$ cat src/rtl/fastclkdiv_seq_if.sv
// Configuration channel for fastclkdiv_seq.
// Ports: cfg_valid/cfg_ready handshake, cfg_div, cfg_ntick, cfg_sync.
interface fastclkdiv_seq_if #(
    parameter int NBITS = 10,
    parameter int NCNT  = 16
);
    logic             cfg_valid;
    logic             cfg_ready;
    logic [NBITS-1:0] cfg_div;
    logic [NCNT-1:0]  cfg_ntick;
    logic             cfg_sync;

    modport master (
        output cfg_valid,
        output cfg_div,
        output cfg_ntick,
        output cfg_sync,
        input  cfg_ready
    );

    modport slave (
        input  cfg_valid,
        input  cfg_div,
        input  cfg_ntick,
        input  cfg_sync,
        output cfg_ready
    );
endinterface

$ cat src/rtl/fastclkdiv_seq.sv
// Burst/continuous tick sequencer around a split-carry down-counter divider.
// Ports: i_clk, i_rst (sync, active high), cfg (config handshake),
//   i_trig, i_stop, o_tick, o_tick_count, o_busy, o_done.

module fastclkdiv #(
    parameter int NBITS       = 10,
    parameter int NBITS_STAGE = 9
) (
    input  logic             i_clk,
    input  logic             i_rst,
    input  logic             i_en,
    input  logic             i_load,
    input  logic             i_autoreload_en,
    input  logic [NBITS-1:0] i_load_q,
    output logic             o_zero
);
    localparam int NHI = NBITS - NBITS_STAGE;

    logic [NBITS_STAGE-1:0] lo_q, lo_d;
    logic [NHI-1:0]         hi_q, hi_d;
    logic                   lo_zero_q, hi_zero_q;

    // The count is split in two stages so the low stage never waits on a
    // full-width borrow; the stage zero flags are registered.
    always_comb begin
        lo_d = lo_q;
        hi_d = hi_q;
        if (i_load) begin
            {hi_d, lo_d} = i_load_q;
        end else if (i_en) begin
            if (lo_zero_q && hi_zero_q) begin
                if (i_autoreload_en) begin
                    {hi_d, lo_d} = i_load_q;
                end
            end else if (lo_zero_q) begin
                lo_d = '1;
                hi_d = hi_q - NHI'(1);
            end else begin
                lo_d = lo_q - NBITS_STAGE'(1);
            end
        end
    end

    always_ff @(posedge i_clk) begin
        if (i_rst) begin
            lo_q      <= '0;
            hi_q      <= '0;
            lo_zero_q <= 1'b1;
            hi_zero_q <= 1'b1;
        end else begin
            lo_q      <= lo_d;
            hi_q      <= hi_d;
            lo_zero_q <= (lo_d == '0);
            hi_zero_q <= (hi_d == '0);
        end
    end

    assign o_zero = i_en & lo_zero_q & hi_zero_q;
endmodule

module fastclkdiv_seq #(
    parameter int NBITS       = 10,
    parameter int NBITS_STAGE = 9,
    parameter int NCNT        = 16
) (
    input  logic                  i_clk,
    input  logic                  i_rst,
    fastclkdiv_seq_if.slave       cfg,
    input  logic                  i_trig,
    input  logic                  i_stop,
    output logic                  o_tick,
    output logic [NCNT-1:0]       o_tick_count,
    output logic                  o_busy,
    output logic                  o_done
);
    localparam logic [1:0] S_IDLE = 2'd0;
    localparam logic [1:0] S_LOAD = 2'd1;
    localparam logic [1:0] S_ARM  = 2'd2;
    localparam logic [1:0] S_RUN  = 2'd3;

    logic [1:0]       state_q;
    logic [NBITS-1:0] div_q;
    logic [NCNT-1:0]  ntick_q;
    logic [NCNT-1:0]  cnt_q;
    logic             sync_q;
    logic             done_q;
    logic             div_zero;
    logic             last_tick;

    fastclkdiv #(
        .NBITS       (NBITS),
        .NBITS_STAGE (NBITS_STAGE)
    ) u_div (
        .i_clk           (i_clk),
        .i_rst           (i_rst),
        .i_en            (state_q == S_RUN),
        .i_load          (state_q == S_LOAD),
        .i_autoreload_en (state_q == S_RUN),
        .i_load_q        (div_q),
        .o_zero          (div_zero)
    );

    // Tick that brings the count up to ntick ends a bounded run.
    assign last_tick = (ntick_q != '0) && (cnt_q == ntick_q - NCNT'(1));

    always_ff @(posedge i_clk) begin
        if (i_rst) begin
            state_q <= S_IDLE;
            div_q   <= '0;
            ntick_q <= '0;
            sync_q  <= 1'b0;
            cnt_q   <= '0;
            done_q  <= 1'b0;
        end else begin
            done_q <= 1'b0;
            unique case (state_q)
                S_IDLE: begin
                    if (cfg.cfg_valid) begin
                        div_q   <= cfg.cfg_div;
                        ntick_q <= cfg.cfg_ntick;
                        sync_q  <= cfg.cfg_sync;
                        cnt_q   <= '0;
                        state_q <= S_LOAD;
                    end
                end
                S_LOAD: begin
                    state_q <= sync_q ? S_ARM : S_RUN;
                end
                S_ARM: begin
                    if (i_stop) begin
                        state_q <= S_IDLE;
                    end else if (i_trig) begin
                        state_q <= S_RUN;
                    end
                end
                S_RUN: begin
                    if (div_zero) begin
                        cnt_q <= cnt_q + NCNT'(1);
                    end
                    if (i_stop) begin
                        state_q <= S_IDLE;
                    end else if (div_zero && last_tick) begin
                        state_q <= S_IDLE;
                        done_q  <= 1'b1;
                    end
                end
                default: state_q <= S_IDLE;
            endcase
        end
    end

    // Everything is held low while reset is asserted.
    assign cfg.cfg_ready = (state_q == S_IDLE) & ~i_rst;
    assign o_busy        = (state_q != S_IDLE) & ~i_rst;
    assign o_tick        = div_zero & ~i_rst;
    assign o_done        = done_q & ~i_rst;
    assign o_tick_count  = i_rst ? '0 : cnt_q;
endmodule

$ cat src/flat_wrapper.sv
// flat-port wrapper written by rule: the top's interface ports become plain ports
module fastclkdiv_seq_flat 
#(
    parameter int NBITS       = 10,
    parameter int NBITS_STAGE = 9,
    parameter int NCNT        = 16
)
  (i_clk, i_rst, i_trig, i_stop, o_tick, o_tick_count, o_busy, o_done, cfg_cfg_valid, cfg_cfg_div, cfg_cfg_ntick, cfg_cfg_sync, cfg_cfg_ready);
  fastclkdiv_seq_if #(.NBITS(NBITS), .NCNT(NCNT)) cfg_i ();
  input  logic i_clk;
  input  logic i_rst;
  input  logic i_trig;
  input  logic i_stop;
  output logic o_tick;
  output logic [NCNT-1:0] o_tick_count;
  output logic o_busy;
  output logic o_done;
  input wire logic [$bits(cfg_i.cfg_valid)-1:0] cfg_cfg_valid;
  input wire logic [$bits(cfg_i.cfg_div)-1:0] cfg_cfg_div;
  input wire logic [$bits(cfg_i.cfg_ntick)-1:0] cfg_cfg_ntick;
  input wire logic [$bits(cfg_i.cfg_sync)-1:0] cfg_cfg_sync;
  output wire logic [$bits(cfg_i.cfg_ready)-1:0] cfg_cfg_ready;
  assign cfg_i.cfg_valid = cfg_cfg_valid;
  assign cfg_i.cfg_div = cfg_cfg_div;
  assign cfg_i.cfg_ntick = cfg_cfg_ntick;
  assign cfg_i.cfg_sync = cfg_cfg_sync;
  assign cfg_cfg_ready = cfg_i.cfg_ready;
  fastclkdiv_seq #(.NBITS(NBITS), .NBITS_STAGE(NBITS_STAGE), .NCNT(NCNT)) u_core (.i_clk(i_clk), .i_rst(i_rst), .cfg(cfg_i), .i_trig(i_trig), .i_stop(i_stop), .o_tick(o_tick), .o_tick_count(o_tick_count), .o_busy(o_busy), .o_done(o_done));
endmodule
$ cat config.mk
export PLATFORM = asap7
export DESIGN_NAME = fastclkdiv_seq_flat
export DESIGN_NICKNAME = d
export VERILOG_FILES = /design/src/rtl/fastclkdiv_seq_if.sv /design/src/rtl/fastclkdiv_seq.sv /design/src/flat_wrapper.sv
export SDC_FILE = /design/constraint.sdc
export NUM_CORES = 1
export LEC_CHECK = 0
export BUFFER_PORTS_ARGS = -buffer_cell BUFx3_ASAP7_75t_R
export CAP_MARGIN = 25
export CORE_ASPECT_RATIO = 0.75
export CORE_MARGIN = 2
export CORE_UTILIZATION = 40
export CORNER = TC
export DETAILED_ROUTE_END_ITERATION = 7
export GPL_ROUTABILITY_DRIVEN = 0
export HOLD_SLACK_MARGIN = 10.0
export PLACE_DENSITY = 0.61
export SETUP_SLACK_MARGIN = 10.0
export SLEW_MARGIN = 20
export SYNTH_ARGS = -nofsm -noshare
export SYNTH_HDL_FRONTEND = slang
export SYNTH_SLANG_ARGS = --single-unit
$ cat constraint.sdc
# times in ps, capacitances in fF
create_clock -name i_clk -period 565 [get_ports i_clk]
set_input_delay 113 -clock i_clk [delete_from_list [all_inputs] [get_ports i_clk]]
set_output_delay 113 -clock i_clk [all_outputs]
set_load 2 [all_outputs]
# After elaboration in Yosys (flattened, before gate mapping)
# Index checks and enable logic that the tools add are counted.
dict set report classes {
  n_addsub 4
  n_eq_ne 8
  muxes 20
  bitwise 9
  n_reduce_logical 12
}
# operator n
set ops {}
lappend ops {{$mux W16} 3}
lappend ops {{$mux W9} 4}
lappend ops {{$pmux W16 S2} 1}
lappend ops {{$add A16 B1 Y16 const B} 1}
lappend ops {{$eq A16 B16 Y1} 1}
lappend ops {{$reduce_bool A16 Y1} 1}
lappend ops {{$sub A16 B1 Y16 const B} 1}
lappend ops {{$mux W2} 5}
lappend ops {{$logic_not A9 Y1} 1}
lappend ops {{$sub A9 B1 Y9 const B} 1}
lappend ops {{$pmux W2 S4} 1}
lappend ops {{$and A1 B1 Y1} 6}
lappend ops {{$mux W1} 6}
lappend ops {{$reduce_and A3 Y1} 2}
lappend ops {{$eq A2 B2 Y1 const B} 2}
lappend ops {{$reduce_bool A2 Y1} 2}
lappend ops {{$logic_and A1 B1 Y1} 3}
lappend ops {{$ne A3 B2 Y1 const B} 1}
lappend ops {{$ne A3 B3 Y1 const B} 1}
lappend ops {{$not A1 Y1} 3}
lappend ops {{$reduce_or A3 Y1} 1}
lappend ops {{$eq A2 B1 Y1 const B} 1}
lappend ops {{$logic_not A2 Y1} 1}
lappend ops {{$ne A2 B1 Y1 const B} 1}
lappend ops {{other kinds (3)} 3}
dict set report word_totals {
  reg_bits 58
  input_bits 32
  elab_cells 63
}

# Longest topological paths before layout
# Gate-level depths: netlist of the first run.
dict set report logic_depth {
  depth_word 7
  depth_mapped 8
  mapped_depth_nobuf 7
}

# Cells and area by module
# A second synthesis of the first run with hierarchy kept.
dict set report hier_totals {
  cells_unflattened 412
  hier_area_um2 52.313
}
# mod n_inst cells_per_inst area_per_inst_um2
set modules_own_cells {}
lappend modules_own_cells {fastclkdiv_seq 1 285 37.587}
lappend modules_own_cells {fastclkdiv 1 127 14.726}

# Worst setup path after synthesis of the first run
# Ideal clock, no wire load.
dict set report synth_path {
  path_type {register -> register}
  from {reg u_core.state_q[1]}
  to {reg u_core.cnt_q[15]}
  t_arrival_ps 357.5
  required_time_ps 550.1
  setup_slack_ps 192.6
  path_stages_with_launch 9
  n_path_buf 1
  cell_sequence {DFFHQNx1 > BUFx3 > OR4x1 > AO211x2 > OR4x1 > OR4x1 > OR4x1 > XOR2x2 > AND2x4}
}
dict set report synth_between {
  elab_chain_len 5
}
# element line
set synth_lines {}
lappend synth_lines {{start, declared} fastclkdiv_seq.sv:81} ;# logic [1:0] state_q;
lappend synth_lines {{start signal, assigned} fastclkdiv_seq.sv:127} ;# state_q <= sync_q ? S_ARM : S_RUN;
lappend synth_lines {{$eq A2 B2 Y1} {fastclkdiv_seq.sv:96, fastclkdiv_seq.sv:116}}
lappend synth_lines {{$and A1 B1 Y1 (2 in a row)} fastclkdiv_seq.sv:58} ;# assign o_zero = i_en & lo_zero_q & hi_zero_q;
lappend synth_lines {{$ne A2 B1 Y1 (no source line)} --}
lappend synth_lines {{$reduce_and A3 Y1 (no source line)} --}
lappend synth_lines {{end signal, assigned} fastclkdiv_seq.sv:138} ;# cnt_q <= cnt_q + NCNT'(1);
lappend synth_lines {{end, declared} fastclkdiv_seq.sv:84} ;# logic [NCNT-1:0] cnt_q;
# Parallel ways exist; a longest one is shown, timed or not.
# A chain may end at the register's enable or synchronous reset.

# Worst setup path in the final report of the first run
dict set report layout_path {
  from {reg u_core.state_q[0]}
  to {reg u_core.cnt_q[15]}
}
# The elaborated chain is that of the path after synthesis.

==> impl_metrics.ini, run 1 <==
[run_status]
outcome = completed

[critical_path]
r2r_start = u_core.state_q[0]
cp.required_ps = 613
critPathMostFrequentCell = OR4x1
crit_buf_inv = 0
crit_path_cell_trace = OR4x1 > AO211x2 > OR4x1 > OR4x1 > OR4x1 > XOR2x2 > AND2x4
crit_arrival_ps = 478
worstPathMaxFanout = 17
end_kind = flip-flop
crit_path_top_delay_cell = DFFHQNx1
reg2reg_depth = 7
crit_type = reg -> reg
slowest_delay_ps = 98
cp-start-kind = flip-flop
critPathTopFamily = simple AND/OR/NAND/NOR gates
reg2reg_to = u_core.cnt_q[15]
r2r_slack_ps = 136

[sta]
finalCritPeriodShare_pct = 76.0
postLayoutSetupSlackWorst_ps = 136
worstMarginPinSlew_ps = 181
finClkSkew_ps = 3.46
fin_hold_ws_ps = 75.6
fmax_mhz = 2330
maxSlewHeadroom_pct = 43.3
rsz0062_at_grt = false
slew_viol_final = 0
report.final.setup_viol = 0
tns_ps = 0
hold_viol = 0
fin_crit_ps = 429

[cells_and_area]
finalNonFillerCells = 453
final_area_um2 = 52.7
final_cell_mix = DFFHQNx1, BUFx3, NAND2x1
multi_input_area_um2 = 26.9
final_common_cell = DFFHQNx1
register_area_um2 = 16.9
antennaDiodeCount = 0
fin_nets = 415
drive_above_1_share_pct = 40.6
synthToLayoutAreaGrowth_pct = 14.3
fillers = 567

[routing]
wl_per_cell_um = 2.07
wl_m4_um = 100
drc = 0
dr.pass1.iters = 4
drtIter0Drc = 81
vias = 3201
viasPerCell = 7.07
wl_m2_um = 439
antenna_left = 0
wl_m3_um = 372
postRouteWirelength_um = 939

[power]
switchingPower_uw = 98.9
p_leak_uw = 0.0461
sequentialPowerShare_pct = 44.7
switching_share_pct = 29.0
p_comb_share_pct = 27.9
clock_power_share_pct = 27.4
ir_drop_v = 0.00144
p_per_area_nw_per_um2 = 6490
p_int_uw = 243

[hold_path]
hold_class = reg -> reg
whs_path_depth = 2
holdCritStartpoint = u_core.u_div.lo_q[8]
hold_path_end = u_core.u_div.lo_q[8]

[global_route]
overflow = 0
grt_pass1_wl_mm = 1.46
track_usage_pct = 5.26
grt_pass1_vias = 2834
grt_max_degree = 57

[floorplanning]
io_pins = 52
rows = 33
fp.dieW_um = 16.4
start_util_pct = 42.0
die_h_um = 13.3
core-area_um2 = 110
dieArea_um2 = 218

[clocking]
clkTransAtPathRegs_ps = 19
insertion_delay_ps = 61
cts_resized = 0
cts_tree = done
ctsHoldBuffers = 0
cts_max_level = 3
postCtsSetupBuffers = 0
numCtsBuffers = 9
cts_num_sinks = 58
cts.path.max_buffers = 2
clock-root-buffer = BUFx4

[synth]
synth-seq-cells = 58
ys.flop_type = DFFHQNx1
async_flop_share_pct = 0
syn_nets = 373
ys_warn_count = 1
syn_inst = 341
synth_cell_types = 30
syn_area_per_cell_um2 = 0.135
synthesis.area_um2 = 46.1
seq_area_frac_synth_pct = 36.7

[place]
pre_cts_slack_ps = 139
place_hpwl_um = 686
io_buffer_count = 51
place_inst = 438
dpl-instance-area_um2 = 51.0

[run]
drv_cap = 0
-- synthesized netlist by cell type (2+ instances only) --
cell	count	area, um2
AND2x2	10	0.875
AND3x1	21	1.84
AND4x1	9	0.919
AND5x1	5	0.583
AO21x1	7	0.612
AO221x1	9	1.31
BUFx2	20	1.46
BUFx3	2	0.175
DFFHQNx1	58	16.9
INVx1	14	0.612
NAND2x1	42	3.67
NOR2x1	31	2.71
NOR3x1	3	0.481
OA211x2	30	3.50
OA21x2	10	1.02
OAI21x1	8	0.933
OR2x2	5	0.437
OR3x1	8	0.700
OR4x1	8	0.816
OR5x1	2	0.233
XNOR2x2	16	2.57
XOR2x2	15	2.41
-- sequential cells by signal, summed over array words and instances, names as in the netlist --
register / count
u_core.div_q: 10
u_core.done_q: 1
u_core.ntick_q: 16
u_core.u_div.lo_zero_q: 1
u_core.sync_q: 1
u_core.u_div.hi_zero_q: 1
u_core.cnt_q: 16
u_core.u_div.lo_q: 9
u_core.u_div.hi_q: 1
u_core.state_q: 2
-- logic make-up after synthesis --
group | after synthesis | synth area share [%]
AND/OR/NAND/NOR | 146 | 29.5
buffers and inverters | 36 | 4.87
AO/OA/AOI/OAI | 70 | 18.2
XOR/XNOR | 31 | 10.8
flip-flops | 58 | 36.7
-- worst reg2reg max path, stage delays in order (launching register included) --
cell	delay [ps]
DFFHQNx1	98
OR4x1	70
AO211x2	36
OR4x1	52
OR4x1	56
OR4x1	49
XOR2x2	38
AND2x4	18
-- worst max path at each step --
| stage | start | endpoint | slack [ps] | cells after the start |
|---|---|---|---|---|
| finish | u_core.state_q[0] | u_core.cnt_q[15] | 136 | 7 |
| global placement | u_core.state_q[0] | u_core.cnt_q[15] | 145 | 7 |
| CTS | u_core.state_q[0] | u_core.cnt_q[15] | 137 | 7 |
| floorplan | u_core.state_q[1] | u_core.cnt_q[15] | 193 | 8 |
| global route | u_core.state_q[0] | u_core.cnt_q[15] | 123 | 7 |
| detailed placement | u_core.state_q[0] | u_core.cnt_q[15] | 139 | 7 |
-- per-stage QoR --
stage                     util (%)  power (uW)
after floorplan                  -         240
after global placement        46.5         252
after detailed placement      46.5         252
after CTS                     48.0         343
after global routing          48.0         353
final                         48.0         342
-- routing by layer --
| layer | global-route usage, % | up-vias | part of all wire [%] |
|---|---|---|---|
| M7 | 0 | - | 0 |
| M4 | 2.54 | 31 | 11 |
| M1 | - | 1286 | - |
| M2 | 13.5 | 1692 | 47 |
| M6 | 0 | 0 | 0 |
| M5 | 1.58 | 0 | 3.0 |
| M3 | 8.37 | 192 | 40 |
-- final cells by class --
type / instances / area share [%]
tap: 66 / 3.65
clock buffer: 14 / 3.02
clock inverter: 1 / 0.138
sequential: 58 / 32.1
timing repair buffer: 53 / 8.80
multi-input combinational: 247 / 51.1
inverter: 14 / 1.16
-- power by group through the flow --
stage | Sequential (uW) | Combinational (uW) | Clock (uW)
after global routing | 154 | 100 | 99.4
after CTS | 153 | 95.4 | 95.1
after global placement | 157 | 94.4 | 0
after detailed placement | 157 | 95.0 | 0
after floorplan | 152 | 88.6 | 0
final | 153 | 95.2 | 93.7
No activity file was read; power rests on OpenSTA's default activity.
==> run 2, diff against run 1 <==
--- a/config.mk
+++ b/config.mk
@@ -5,6 +5,7 @@
 export SDC_FILE = /design/constraint.sdc
 export NUM_CORES = 1
 export LEC_CHECK = 0
+export ABC_AREA = 1
 export BUFFER_PORTS_ARGS = -buffer_cell BUFx3_ASAP7_75t_R
 export CAP_MARGIN = 25
 export CORE_ASPECT_RATIO = 0.75
@@ -14,7 +15,7 @@
 export DETAILED_ROUTE_END_ITERATION = 7
 export GPL_ROUTABILITY_DRIVEN = 0
 export HOLD_SLACK_MARGIN = 10.0
-export PLACE_DENSITY = 0.61
+export PLACE_DENSITY = 0.62
 export SETUP_SLACK_MARGIN = 10.0
 export SLEW_MARGIN = 20
 export SYNTH_ARGS = -nofsm -noshare
==> constraint.sdc (replaced) <==
# times in ps, capacitances in fF
create_clock -name i_clk -period 344 [get_ports i_clk]
set_input_delay 68.8 -clock i_clk [delete_from_list [all_inputs] [get_ports i_clk]]
set_output_delay 68.8 -clock i_clk [all_outputs]
set_load 2 [all_outputs]
==> run 2 against run 1 <==
  * Clock power increased by 65%
  * Worst hold slack worse by 40 ps
  * Largest power group is now combinational logic
  * Critical path type unchanged
  * Largest cell class unchanged
  * Count of clock-buffer cells in the layout unchanged
  * Wire length grew 27%
  * Highest routed layer unchanged
==> impl_metrics.ini, run 2 <==
[run_status]
outcome = completed

[critical_path]
crit_buf_inv = 0
critPathTopFamily = simple AND/OR/NAND/NOR gates
worstPathMaxFanout = 5
crit_path_top_delay_cell = DFFHQNx1
end_kind = flip-flop
slowest_delay_ps = 74
crit_path_cell_trace = AND2x2 > NAND2x2 > AOI21x1 > NAND3x2 > NOR3x2 > NAND3x2 > NOR2x2 > NAND3x1 > AND2x2 > NOR2x2
reg2reg_depth = 10
cp.required_ps = 401
crit_type = reg -> reg
path_depth = 10
cp-start-kind = flip-flop
crit_arrival_ps = 378

[routing]
wl_m2_um = 590
drc = 0
wl_m3_um = 469
drtIter0Drc = 52
antenna_left = 0
postRouteWirelength_mm = 1.19
dr.pass1.iters = 3
wl_per_cell_um = 1.95
viasPerCell = 6.52
vias = 3971
wl_m4_um = 106

[clocking]
cts_tree = done
numCtsBuffers = 9
clock-root-buffer = BUFx4
cts_num_sinks = 58
cts.path.max_buffers = 2
postCtsSetupBuffers = 0
clkTransAtPathRegs_ps = 20
ctsHoldBuffers = 0
cts_max_level = 3
insertion_delay_ps = 62
cts_resized = 0

[sta]
worstMarginPinSlew_ps = 119
fmax_mhz = 3110
fin_crit_ps = 321
tns_ps = 0
maxSlewHeadroom_pct = 62.9
slew_viol_final = 0
report.final.setup_viol = 0
rsz0062_at_grt = false
finalCritPeriodShare_pct = 93.3
hold_viol = 0
finClkSkew_ps = 3.78

[cells_and_area]
fin_util_pct = 47.8
fin_nets = 563
finalNonFillerCells = 609
final_cell_mix = BUFx3, INVx1, DFFHQNx1
antennaDiodeCount = 0
reg.largest.list = u_core.cnt_q: 16 flops, u_core.ntick_q: 16 flops, u_core.div_q: 10 flops
final_area_um2 = 65.5
fillers = 734
drive_above_1_share_pct = 36.8
final_common_cell = BUFx3
synthToLayoutAreaGrowth_pct = 14.9

[synth]
synth-seq-cells = 58
synth_area_leader_cell = DFFHQNx1
async_flop_share_pct = 0
ys.flop_type = DFFHQNx1
syn_nets = 499
syn_inst = 467
seq_area_frac_synth_pct = 29.7
synth_top_area_share_pct = 29.7
synth_common_cells = INVx1, DFFHQNx1, NOR2x1
yosysMostFrequentCell = INVx1
synthTopCellsByArea = DFFHQNx1, NOR2x1, NAND2x1, OA21x2, XOR2x2
syn_area_per_cell_um2 = 0.122
synthesis.area_um2 = 57.0
synth_cell_types = 32
ys_warn_count = 1

[power]
p_per_area_nw_per_um2 = 10400
p_leak_uw = 0.0572
ir_drop_v = 0.00270

[floorplanning]
die_h_um = 14.3
rows = 37
dieArea_um2 = 255
start_util_pct = 41.6
io_pins = 52
core-area_um2 = 137
fp.dieW_um = 17.8

[global_route]
grt_pass1_wl_mm = 1.86
grt_max_degree = 43
track_usage_pct = 5.68
grt_pass1_vias = 3560
overflow = 0

[hold_path]
whs_path_depth = 2
hold_class = in -> reg

[place]
dpl-instance-area_um2 = 63.9
io_buffer_count = 51
place_inst = 594
place_hpwl_um = 933

[run]
drv_cap = 0
==> run 2: per-stage QoR <==
| step | setup WS [ps] | hold WS [ps] | total power (uW) |
|---|---|---|---|
| after floorplan | 25.7 | 66.1 | 494 |
| after global placement | 27.0 | 68.7 | 531 |
| after detailed placement | 21.4 | 68.8 | 533 |
| after CTS | 19.9 | 32.6 | 685 |
| after global routing | 11.2 | 30.4 | 706 |
| final | 22.9 | 35.6 | 682 |
==> run 2: final cells by class <==
cell class / instances / area (um2) / area share (%)
clock inverters: 1 / 0.0729 / 0.111
inverters: 66 / 2.90 / 4.43
flip-flops and latches: 58 / 16.9 / 25.8
multi-input cells: 323 / 35.4 / 54.1
well taps: 74 / 2.16 / 3.29
repair buffers: 73 / 6.44 / 9.84
clock buffers: 14 / 1.59 / 2.43
==> run 2: where the power goes <==
part / switching (uW) / internal [uW]
registers: 17.2 / 231
logic: 153 / 125
clock network: 72.3 / 83.1
total: 243 / 439
==> run 2: path summary, 6_finish.rpt <==
| kind | slack (ps) | from | to |
|---|---|---|---|
| worst max-delay path | 23 | u_core.state_q[1] | u_core.cnt_q[12] |
| worst min-delay path | 36 | cfg_cfg_ntick[9] | u_core.ntick_q[9] |
| worst max register to register | 23 | u_core.state_q[1] | u_core.cnt_q[12] |
| worst min register to register | 70 | u_core.sync_q | u_core.sync_q |
==> run 2: cell families (layout without fill, tap and decap cells) <==
kind of cell	after synthesis	after routing	synth area share, %
compound gates	115	115	21.6
xor+xnor	26	26	7.31
buf+inv	86	154	8.16
flops	58	58	29.7
simple gates	182	182	33.3
==> run 2: routing by layer <==
layer	vias up	share of wire, %	global-route usage (%)
M5	0	1.9	1.41
M2	2111	50	15.0
M3	195	39	8.90
M6	0	0	0
M7	-	0	0
M1	1637	-	-
M4	28	8.9	2.68
==> run 3, diff against run 2 <==
--- a/config.mk
+++ b/config.mk
@@ -5,17 +5,18 @@
 export SDC_FILE = /design/constraint.sdc
 export NUM_CORES = 1
 export LEC_CHECK = 0
-export ABC_AREA = 1
 export BUFFER_PORTS_ARGS = -buffer_cell BUFx3_ASAP7_75t_R
 export CAP_MARGIN = 25
-export CORE_ASPECT_RATIO = 0.75
+export CELL_PAD_IN_SITES_DETAIL_PLACEMENT = 0
+export CELL_PAD_IN_SITES_GLOBAL_PLACEMENT = 2
+export CORE_ASPECT_RATIO = 0.9
 export CORE_MARGIN = 2
-export CORE_UTILIZATION = 40
+export CORE_UTILIZATION = 34
 export CORNER = TC
 export DETAILED_ROUTE_END_ITERATION = 7
 export GPL_ROUTABILITY_DRIVEN = 0
 export HOLD_SLACK_MARGIN = 10.0
-export PLACE_DENSITY = 0.62
+export PLACE_DENSITY = 0.77
 export SETUP_SLACK_MARGIN = 10.0
 export SLEW_MARGIN = 20
 export SYNTH_ARGS = -nofsm -noshare
==> run 3 against run 2 <==
  * First-iteration DRC count fell by 3.8%
  * Combinational power fell by 35%
  * Global-route usage fell by 0.63 points
  * Wire length fell by 16%
  * Fmax fell by 3.1%
  * Critical path type unchanged
  * Highest routed layer unchanged
  * Utilization fell by 4.9 points
  * Cell count fell by 18%
  * Power fell by 8.7%
  * Critical endpoint is now u_core.cnt_q[15]
  * Non-clock buffer count rose by 12
  * Count of clock-buffer cells in the layout fell by 3
  * Critical path depth fell by 3
  * Via count fell by 15%
==> impl_metrics.ini, run 3 (synthesized netlist as in run 1, its figures left out) <==
[run_status]
outcome = completed

[routing]
viasPerCell = 6.75
drtIter0Drc = 50
antenna_left = 0
dr.pass1.iters = 3
vias = 3376
wl_per_cell_um = 2.00
postRouteWirelength_um = 999
drc = 0

[floorplanning]
start_util_pct = 35.0
dieArea_um2 = 245
rows = 40
fp.dieW_um = 16.3
io_pins = 52
core-area_um2 = 132
die_h_um = 15.0

[clocking]
ctsHoldBuffers = 0
insertion_delay_ps = 63
clkTransAtPathRegs_ps = 23
cts.path.max_buffers = 2
clock-root-buffer = BUFx4
cts_tree = done
cts_num_sinks = 58
cts_max_level = 3
numCtsBuffers = 9

[cells_and_area]
synthToLayoutAreaGrowth_pct = 22.9
reg.largest.list = u_core.cnt_q: 16 flops, u_core.ntick_q: 16 flops, u_core.div_q: 10 flops
register_area_um2 = 16.9
antennaDiodeCount = 0
fillers = 665
final_common_cell = BUFx3
fin_nets = 447
drive_above_1_share_pct = 46.0
final_cell_mix = BUFx3, DFFHQNx1, NAND2x1
finalNonFillerCells = 500
multi_input_area_um2 = 27.0

[sta]
fmax_mhz = 3020
finalCritPeriodShare_pct = 96.4
finClkSkew_ps = 3.84
maxSlewHeadroom_pct = 48.4
hold_viol = 0
worstMarginPinSlew_ps = 165
rsz0062_at_grt = true
slew_viol_final = 0
report.final.setup_viol = 0
postLayoutSetupSlackWorst_ps = 12.5
fin_crit_ps = 332

[power]
p_leak_uw = 0.0526
clock_power_share_pct = 32.1
switchingPower_uw = 182
switching_share_pct = 29.2
sequentialPowerShare_pct = 38.7
power_uw = 622
p_int_uw = 440
ir_drop_v = 0.00307
p_comb_share_pct = 29.2
p_per_area_nw_per_um2 = 11000

[critical_path]
slowest_delay_ps = 56
critPathTopFamily = simple AND/OR/NAND/NOR gates
critPathMostFrequentCell = OR4x1
cp-start-kind = flip-flop
crit_buf_inv = 0
crit_type = reg -> reg
cp.required_ps = 395
crit_path_cell_trace = OR4x1 > AO211x2 > OR4x1 > OR4x1 > OR4x1 > XOR2x2 > AND2x4
crit_path_top_delay_cell = DFFHQNx1
worstPathMaxFanout = 4
crit_arrival_ps = 383
end_kind = flip-flop

[place]
place_hpwl_um = 746
place_inst = 480
pre_cts_slack_ps = -3.19
io_buffer_count = 51

[hold_path]
hold_class = in -> reg

[global_route]
track_usage_pct = 5.05
grt_pass1_wl_mm = 1.58
grt_pass1_vias = 3158
overflow = 0
grt_max_degree = 57

[run]
drv_cap = 0
run 3: cell types whose count changed in the layout (fill, tap and decap cells not counted), moves of 12 or more:
cell     before  now
OA211x2      14   30
NAND3x1      17    1
OA21x2       43   10
INVx1        65   14
XNOR2x2       4   16
NOR2x1       55   31
AO21x1       24    7
AOI21x1      16    1
run 3: timing repair:
| item | CTS | global route |
|---|---|---|
| endpoints found under the hold margin | 0 | 0 |
| setup buffers | 1 | 3 |
| pin swaps | 2 | 1 |
| resized for setup | 0 | 3 |
| endpoints found under the setup margin | 1 | 3 |
run 3: power groups by stage:
| stage | clock network [uW] | registers (uW) | logic (uW) |
|---|---|---|---|
| CTS | 204 | 241 | 180 |
| floorplan | 0 | 249 | 146 |
| global placement | 0 | 249 | 179 |
| finish | 200 | 241 | 181 |
| detailed placement | 0 | 249 | 179 |
| global route | 210 | 242 | 192 |
run 3: cell type report:
| type | count | area share, % |
|---|---|---|
| inverters | 14 | 1.08 |
| well taps | 80 | 4.12 |
| clock buffers | 11 | 3.17 |
| multi-input cells | 247 | 47.6 |
| repair buffers | 85 | 13.3 |
| flip-flops and latches | 58 | 29.9 |
| clock inverters | 5 | 0.850 |
run 3: path summary, 6_finish.rpt:
check | startpoint | endpoint | slack, ps | cells past startpoint
worst max-delay path | u_core.u_div.hi_zero_q | u_core.cnt_q[15] | 12 | 7
worst min-delay path | i_stop | u_core.state_q[1] | 31 | 3
worst max register to register | u_core.u_div.hi_zero_q | u_core.cnt_q[15] | 12 | 7
worst min register to register | u_core.u_div.lo_q[8] | u_core.u_div.lo_q[8] | 74 | 2
run 3: worst register-to-register path: stages (launching register included):
cell,delay [ps]
DFFHQNx1,56
OR4x1,46
AO211x2,28
OR4x1,44
OR4x1,49
OR4x1,43
XOR2x2,37
AND2x4,18
run 3: through the flow:
step	util [%]	setup TNS [ps]	hold WS [ps]	cell area, um2
after floorplan	-	-31.7	71.9	46.1
after global placement	40.9	0	74.4	53.9
after detailed placement	40.9	-3.19	74.6	53.9
after CTS	42.7	0	28.1	56.3
after global routing	43.0	0	27.3	56.6
final	43.0	0	31.2	56.6
run 3: routing by layer:
metal,wire length (um),track usage [%]
M7,0,0
M6,0,0
M5,34,1.64
M4,90,2.84
M3,433,8.99
M2,441,11.4
